## config.mk

```make
export PLATFORM = ihp-sg13g2
export DESIGN_NAME = sprite_lookup
export DESIGN_NICKNAME = d
export VERILOG_FILES = /design/src/rtl/console_pkg.sv /design/src/rtl/sprite_lookup_hit_cmp.sv /design/src/rtl/sprite_lookup.sv
export SDC_FILE = /design/constraint.sdc
export NUM_CORES = 1
export LEC_CHECK = 0
export BUFFER_PORTS_ARGS = -buffer_cell sg13g2_buf_2
export CAP_MARGIN = 5
export CORE_ASPECT_RATIO = 0.6
export CORE_MARGIN = 20
export CORE_UTILIZATION = 30
export CTS_CLUSTER_DIAMETER = 150
export DETAILED_ROUTE_END_ITERATION = 10
export PLACE_DENSITY = 0.57
export SYNTH_ARGS = -nofsm -noshare
export SYNTH_HDL_FRONTEND = slang
export SYNTH_SLANG_ARGS = --single-unit
```

## constraint.sdc

```tcl
create_clock -name clk -period 3.3 [get_ports clk]
set_input_delay 0.66 -clock clk [delete_from_list [all_inputs] [get_ports clk]]
set_output_delay 0.66 -clock clk [all_outputs]
set_load 0.03 [all_outputs]
```

## src/rtl/console_pkg.sv

```systemverilog
// console_pkg -- shared definitions for the sprite lookup block.
//   Sprite word layout : [31] enable, [30:22] x, [21:13] y, [12:4] memory offset, [3:0] reserved
//   check_value layout : [17:9] x, [8:0] y
//   Also holds the default sprite edge length, the background reply code and
//   the lookup FSM state encoding, plus field-extraction helpers.
package console_pkg;

    localparam int COORD_W     = 9;

    localparam int SPR_EN_BIT  = 31;
    localparam int SPR_X_MSB   = 30;
    localparam int SPR_X_LSB   = 22;
    localparam int SPR_Y_MSB   = 21;
    localparam int SPR_Y_LSB   = 13;
    localparam int SPR_OFF_MSB = 12;
    localparam int SPR_OFF_LSB = 4;
    localparam int SPR_RSV_MSB = 3;

    localparam int CHK_X_MSB   = 17;
    localparam int CHK_X_LSB   = 9;
    localparam int CHK_Y_MSB   = 8;
    localparam int CHK_Y_LSB   = 0;

    localparam int          SPRITE_SIZE_DEF = 20;
    localparam logic [31:0] BG_CODE_DEF     = 32'h0000_0001;

    typedef enum logic [1:0] {
        ST_IDLE = 2'd0,
        ST_SCAN = 2'd1,
        ST_DONE = 2'd2
    } lookup_state_t;

    function automatic logic [COORD_W-1:0] spr_x(input logic [31:0] w);
        return w[SPR_X_MSB:SPR_X_LSB];
    endfunction

    function automatic logic [COORD_W-1:0] spr_y(input logic [31:0] w);
        return w[SPR_Y_MSB:SPR_Y_LSB];
    endfunction

endpackage

```

## src/rtl/sprite_lookup_hit_cmp.sv

```systemverilog
// sprite_hit_cmp -- combinational test of one sprite word against a pixel.
//   sprite_word in 32 : sprite register contents
//   px, py      in 9  : latched pixel coordinate
//   hit         out 1 : sprite enabled and pixel inside its square
module sprite_hit_cmp
    import console_pkg::*;
#(
    parameter int SPRITE_SIZE = SPRITE_SIZE_DEF
) (
    input  logic [31:0]        sprite_word,
    input  logic [COORD_W-1:0] px,
    input  logic [COORD_W-1:0] py,
    output logic               hit
);

    localparam logic [COORD_W:0] SIZE10 = (COORD_W+1)'(SPRITE_SIZE);

    logic [COORD_W:0] sx, sy, px10, py10;
    logic             in_x, in_y;

    // One extra bit keeps x+SPRITE_SIZE from wrapping past the screen edge.
    assign sx   = {1'b0, spr_x(sprite_word)};
    assign sy   = {1'b0, spr_y(sprite_word)};
    assign px10 = {1'b0, px};
    assign py10 = {1'b0, py};

    assign in_x = (px10 >= sx) && (px10 < (sx + SIZE10));
    assign in_y = (py10 >= sy) && (py10 < (sy + SIZE10));
    assign hit  = sprite_word[SPR_EN_BIT] && in_x && in_y;

endmodule

```

## src/rtl/sprite_lookup.sv

```systemverilog
// sprite_lookup -- sprite register file plus a sequential first-hit search.
//   clk, reset (async, active-low)
//   wr_en/wr_addr/wr_data : sprite register write port (always accepted)
//   check_req/check_value : lookup request, coordinate {x[17:9], y[8:0]}
//   data_reg              : matching sprite word ([3:0] cleared) or BG_CODE
//   data_valid            : one-cycle pulse when data_reg updates
//   busy                  : lookup in progress
//   hit_count             : present only when LOOKUP_HIT_CNT_EN is defined
//
// state   | meaning
// IDLE    | waiting for check_req
// SCAN    | comparing sprite[idx] against the latched coordinate
// DONE    | publishing the captured word, then back to IDLE
module sprite_lookup
    import console_pkg::*;
#(
    parameter int          NUM_SPRITES = 32,
    parameter int          SPRITE_SIZE = SPRITE_SIZE_DEF,
    parameter logic [31:0] BG_CODE     = BG_CODE_DEF,
    localparam int         IDX_W       = $clog2(NUM_SPRITES)
) (
    input  logic             clk,
    input  logic             reset,
    input  logic             wr_en,
    input  logic [IDX_W-1:0] wr_addr,
    input  logic [31:0]      wr_data,
    input  logic             check_req,
    input  logic [17:0]      check_value,
    output logic [31:0]      data_reg,
    output logic             data_valid,
`ifdef LOOKUP_HIT_CNT_EN
    output logic [15:0]      hit_count,
`endif
    output logic             busy
);

    localparam logic [IDX_W-1:0] LAST_IDX = IDX_W'(NUM_SPRITES - 1);

    logic [31:0]        sprites [NUM_SPRITES];
    lookup_state_t      state;
    logic [IDX_W-1:0]   idx;
    logic [COORD_W-1:0] px, py;
    logic [31:0]        cap_word;
    logic               cap_hit;
    logic [31:0]        sel_word;
    logic               hit;

    always_ff @(posedge clk or negedge reset) begin
        if (!reset) begin
            for (int i = 0; i < NUM_SPRITES; i++) sprites[i] <= '0;
        end else if (wr_en) begin
            sprites[wr_addr] <= wr_data;
        end
    end

    // The compare sees the pre-write contents of the entry being written.
    assign sel_word = sprites[idx];

    sprite_hit_cmp #(.SPRITE_SIZE(SPRITE_SIZE)) u_cmp (
        .sprite_word (sel_word),
        .px          (px),
        .py          (py),
        .hit         (hit)
    );

    always_ff @(posedge clk or negedge reset) begin
        if (!reset) begin
            state      <= ST_IDLE;
            idx        <= '0;
            px         <= '0;
            py         <= '0;
            cap_word   <= BG_CODE;
            cap_hit    <= 1'b0;
            data_reg   <= BG_CODE;
            data_valid <= 1'b0;
            busy       <= 1'b0;
        end else begin
            data_valid <= 1'b0;
            case (state)
                ST_IDLE: begin
                    if (check_req) begin
                        px    <= check_value[CHK_X_MSB:CHK_X_LSB];
                        py    <= check_value[CHK_Y_MSB:CHK_Y_LSB];
                        idx   <= '0;
                        busy  <= 1'b1;
                        state <= ST_SCAN;
                    end
                end
                ST_SCAN: begin
                    if (hit) begin
                        cap_word <= {sel_word[31:SPR_RSV_MSB+1], 4'b0000};
                        cap_hit  <= 1'b1;
                        state    <= ST_DONE;
                    end else if (idx == LAST_IDX) begin
                        cap_word <= BG_CODE;
                        cap_hit  <= 1'b0;
                        state    <= ST_DONE;
                    end else begin
                        idx <= idx + 1'b1;
                    end
                end
                ST_DONE: begin
                    data_reg   <= cap_word;
                    data_valid <= 1'b1;
                    busy       <= 1'b0;
                    state      <= ST_IDLE;
                end
                default: state <= ST_IDLE;
            endcase
        end
    end

`ifdef LOOKUP_HIT_CNT_EN
    always_ff @(posedge clk or negedge reset) begin
        if (!reset)
            hit_count <= '0;
        else if (state == ST_DONE && cap_hit)
            hit_count <= hit_count + 16'd1;
    end
`endif

endmodule

```

==> summary.txt <==
Drt
  – Final WL: 200.9 mm
  – Via count of the routed design: 28010
  – First DRT Iteration DRCs: 1131
  – Post-detailed-route DRC marker count: 0
  – Vias per inst: 7.190
  – Antenna-violating nets left: 0
  – DRT Pass-1 Iters: 4
  – WL per Instance: ~52 microns

CTS
  – CTS Buffer Depth: 4
  – Total CTS buffers: 172
  – Clock Pin Slew Worst Setup and Hold Paths: about 20 ps
  – CTS HTree Levels: 5
  – Worst-skew pair later-pin latency: 420 ps
  – Hold-fix buffers, CTS: 0
  – Clock sink count: about 980
  – Root Buffer: buf_16
  – CTS tree: built

Placement
  – Pre-CTS setup slack: 148.3 ps
  – Hpwl dp: between 150 and 200 mm
  – Placed Cells: 3715
  – PortBufs: 85
  – Gpl congestion: 0.4752

Synthesis
  – Syn avg cell area: 25.92 sq um
  – Largest family of logic cells by synthesized area: multiplexers
  – Mux cell area share after synthesis: 0.3238
  – Synth Instances: 3319
  – Ys flop type: dfrbpq_1
  – XOR/XNOR Fraction of Synth Area: 0.001181
  – Post-synthesis sequential area ratio: 0.5586
  – #FFs+latches synth: 981
  – Synthesized cell area: 86040 sq um
  – Yosys cell types: 44
  – Compound-gate portion of the synthesized area: 0.01597
  – Simple-Gate Fraction of Synth Area: 0.05080
  – Synth warnings: 1

Min path
  – Hold WC Path Type: reg2reg

Timing
  – Final setup violation count: 0
  – Slew margin rel.: 0.6022
  – TNS Setup: 0 ps
  – Setup slack after layout: 275.4 ps
  – Worst Clk Skew: 19.48 ps
  – Final hold viol count: 0
  – Period utilization: 0.9165
  – Unrepaired setup endpoints after global routing: no
  – Worst slew pin tran: 997.5 ps
  – Max-fanout violation count: 1
  – Fin crit period: 3025 ps
  – Fin. max-slew vios: 0
  – FMAX: 0.3306 GHz

Final layout
  – Final nets: 3951
  – Max FFs per register: 896
  – Most common cell after layout, fill and taps aside: mux2_1
  – Ant diodes: 0
  – Fraction of layout cells with a size suffix above 1: 0.1176
  – Area grow syn2layout: 12.22%
  – Register area: 48060 sq um
  – Area of the multi-input gates: 33700 sq um
  – Most frequent cells in the layout: mux2_1 (1158), dfrbpq_1 (980), buf_1 (531)
  – Fin cells: 3896
  – Fill count: 17160

Floorplanning
  – Horiz. Die Dim: roughly 730 microns
  – Tap cell count: 0
  – Core area: 284600 sq um
  – FP Rows: 109
  – Die Y: 454.8 microns
  – Die area: 332600 sq um
  – Initial Utilization: 0.3023
  – Ports: 93

Worst setup path
  – Critical Path Fanout Max: 8
  – Reg2reg setup slack: 280 ps
  – Startpoint Class: flip-flop
  – Endpoint type of the worst setup path: flip-flop
  – Setup CP Type: reg2reg
  – Worst EP required: 3590 ps
  – Arrival time at the worst endpoint: ~3300 ps

Global route
  – Gr busiest metal: Metal3
  – Initial antenna violation count: 3
  – Grt Metal4 use: 0.0003299
  – GR Util Metal2: 0.1385
  – Gr usage total: 0.07608
  – First-pass GRT wire length: 282.8 mm
  – GRT overflow: 0
  – Largest net degree at the start of global routing: 17
  – Vias in the first global route: 31840
  – Metal3 global-route usage: 0.1621

Power and ir drop
  – Worst vdd ir: around 6.4 mV
  – Pwr Density: about 450 nW/um^2
  – Pleak: between 10 and 15 uW

Outcome
  – Status: complete, but fails checks
  – Failing checks: max-fanout violations

Flow run
  – Total of max-cap violations: 0
[Yosys cell counts (7+ instances only)]
cell type	n	area, sq um
mux4_1	176	6706
a21oi_1	19	172.4
mux2_1	1158	21010
nand3b_1	13	165.1
nor3_1	18	163.3
buf_2	16	145.2
nor2_1	151	1096
buf_1	263	1909
a22oi_1	27	292.9
buf_4	37	537.1
nand4_1	16	174.2
dfrbpq_1	981	48060
buf_16	19	861.8
mux2_2	7	139.7
a21o_1	9	114.3
inv_1	18	97.98
nor4_1	14	152.4
and2_1	52	471.7
buf_8	28	660.4
nand3_1	37	335.7
nand2b_1	17	154.2
or4_1	19	275.8
nor2_2	8	87.09
nor2b_1	19	172.4
o21ai_1	78	707.6
or2_1	13	117.9
nand2_1	46	333.8
nor4_2	16	348.4
[path summary, 6_finish.rpt]
path | endpoint | cells after the start | start
setup / recovery | cap_word[10] | 17 | idx[3]
hold / removal | data_reg[0] | 2 | cap_word[0]
max in group asynchronous | sprites[22] | 5 | reset
min in group asynchronous | sprites[619] | 2 | reset
setup reg to reg | cap_word[10] | 17 | idx[3]
hold reg to reg | data_reg[0] | 2 | cap_word[0]
[metrics by stage]
stage,total power [uW],utilization,hold WS (ps),instance area [sq um]
after global placement,31530,0.3109,281.0,88470
after floorplan,28450,-,262.2,86050
after global routing,44800,0.3393,282.6,96550
after CTS,43300,0.3392,285.7,96520
final,43330,0.3393,283.7,96550
after detailed placement,31580,0.3109,279.5,88470
[logic make-up after synthesis]
family / Yosys count
muxes: 1341
DFF: 981
and+or+nand+nor: 463
buffers and inverters: 387
AOI/OAI and AO/OA: 139
xor gates and xnor gates: 7
other: 1
[repair_timing]
| action | in CTS | in global routing |
|---|---|---|
| endpoints found under the setup margin | 0 | 31 |
| setup buffers | 0 | 3 |
| resized for setup | 0 | 2 |
[routing by layer]
metal	part of all wire	vias up	wire length (microns)
Metal1	-	14100	-
Metal4	0.0063	7	1260
Metal3	0.58	223	116800
Metal2	0.41	13690	82800
Metal5	0.00013	-	26
[power breakdown]
part | switching, uW | total [uW] | internal (uW)
registers | 934 | 20100 | 19200
clock network | 3960 | 11800 | 7830
logic | 5370 | 11400 | 6060
[worst max-delay path, stage by stage, from the launching register on]
cell      delay (ps)
dfrbpq_1         290
buf_2            170
buf_1            260
nor2_2           150
a21oi_1          110
nand4_1          350
and4_1           210
a21oi_1          120
buf_8            110
or4_1             90
o21ai_1           60
a221oi_1         160
and4_1           190
nand4_1          150
nor2_2           100
buf_8            110
buf_16            80
mux2_2           170
[area by class of cell]
class,instances,area share
inverters,23,0.001428
repair buffers,761,0.06810
multi-input cells,1950,0.3491
clock buffers,178,0.08340
flip-flops and latches,981,0.4978
tie cells,3,0.0002255
Note: power is estimated with default switching activity, not from simulation.
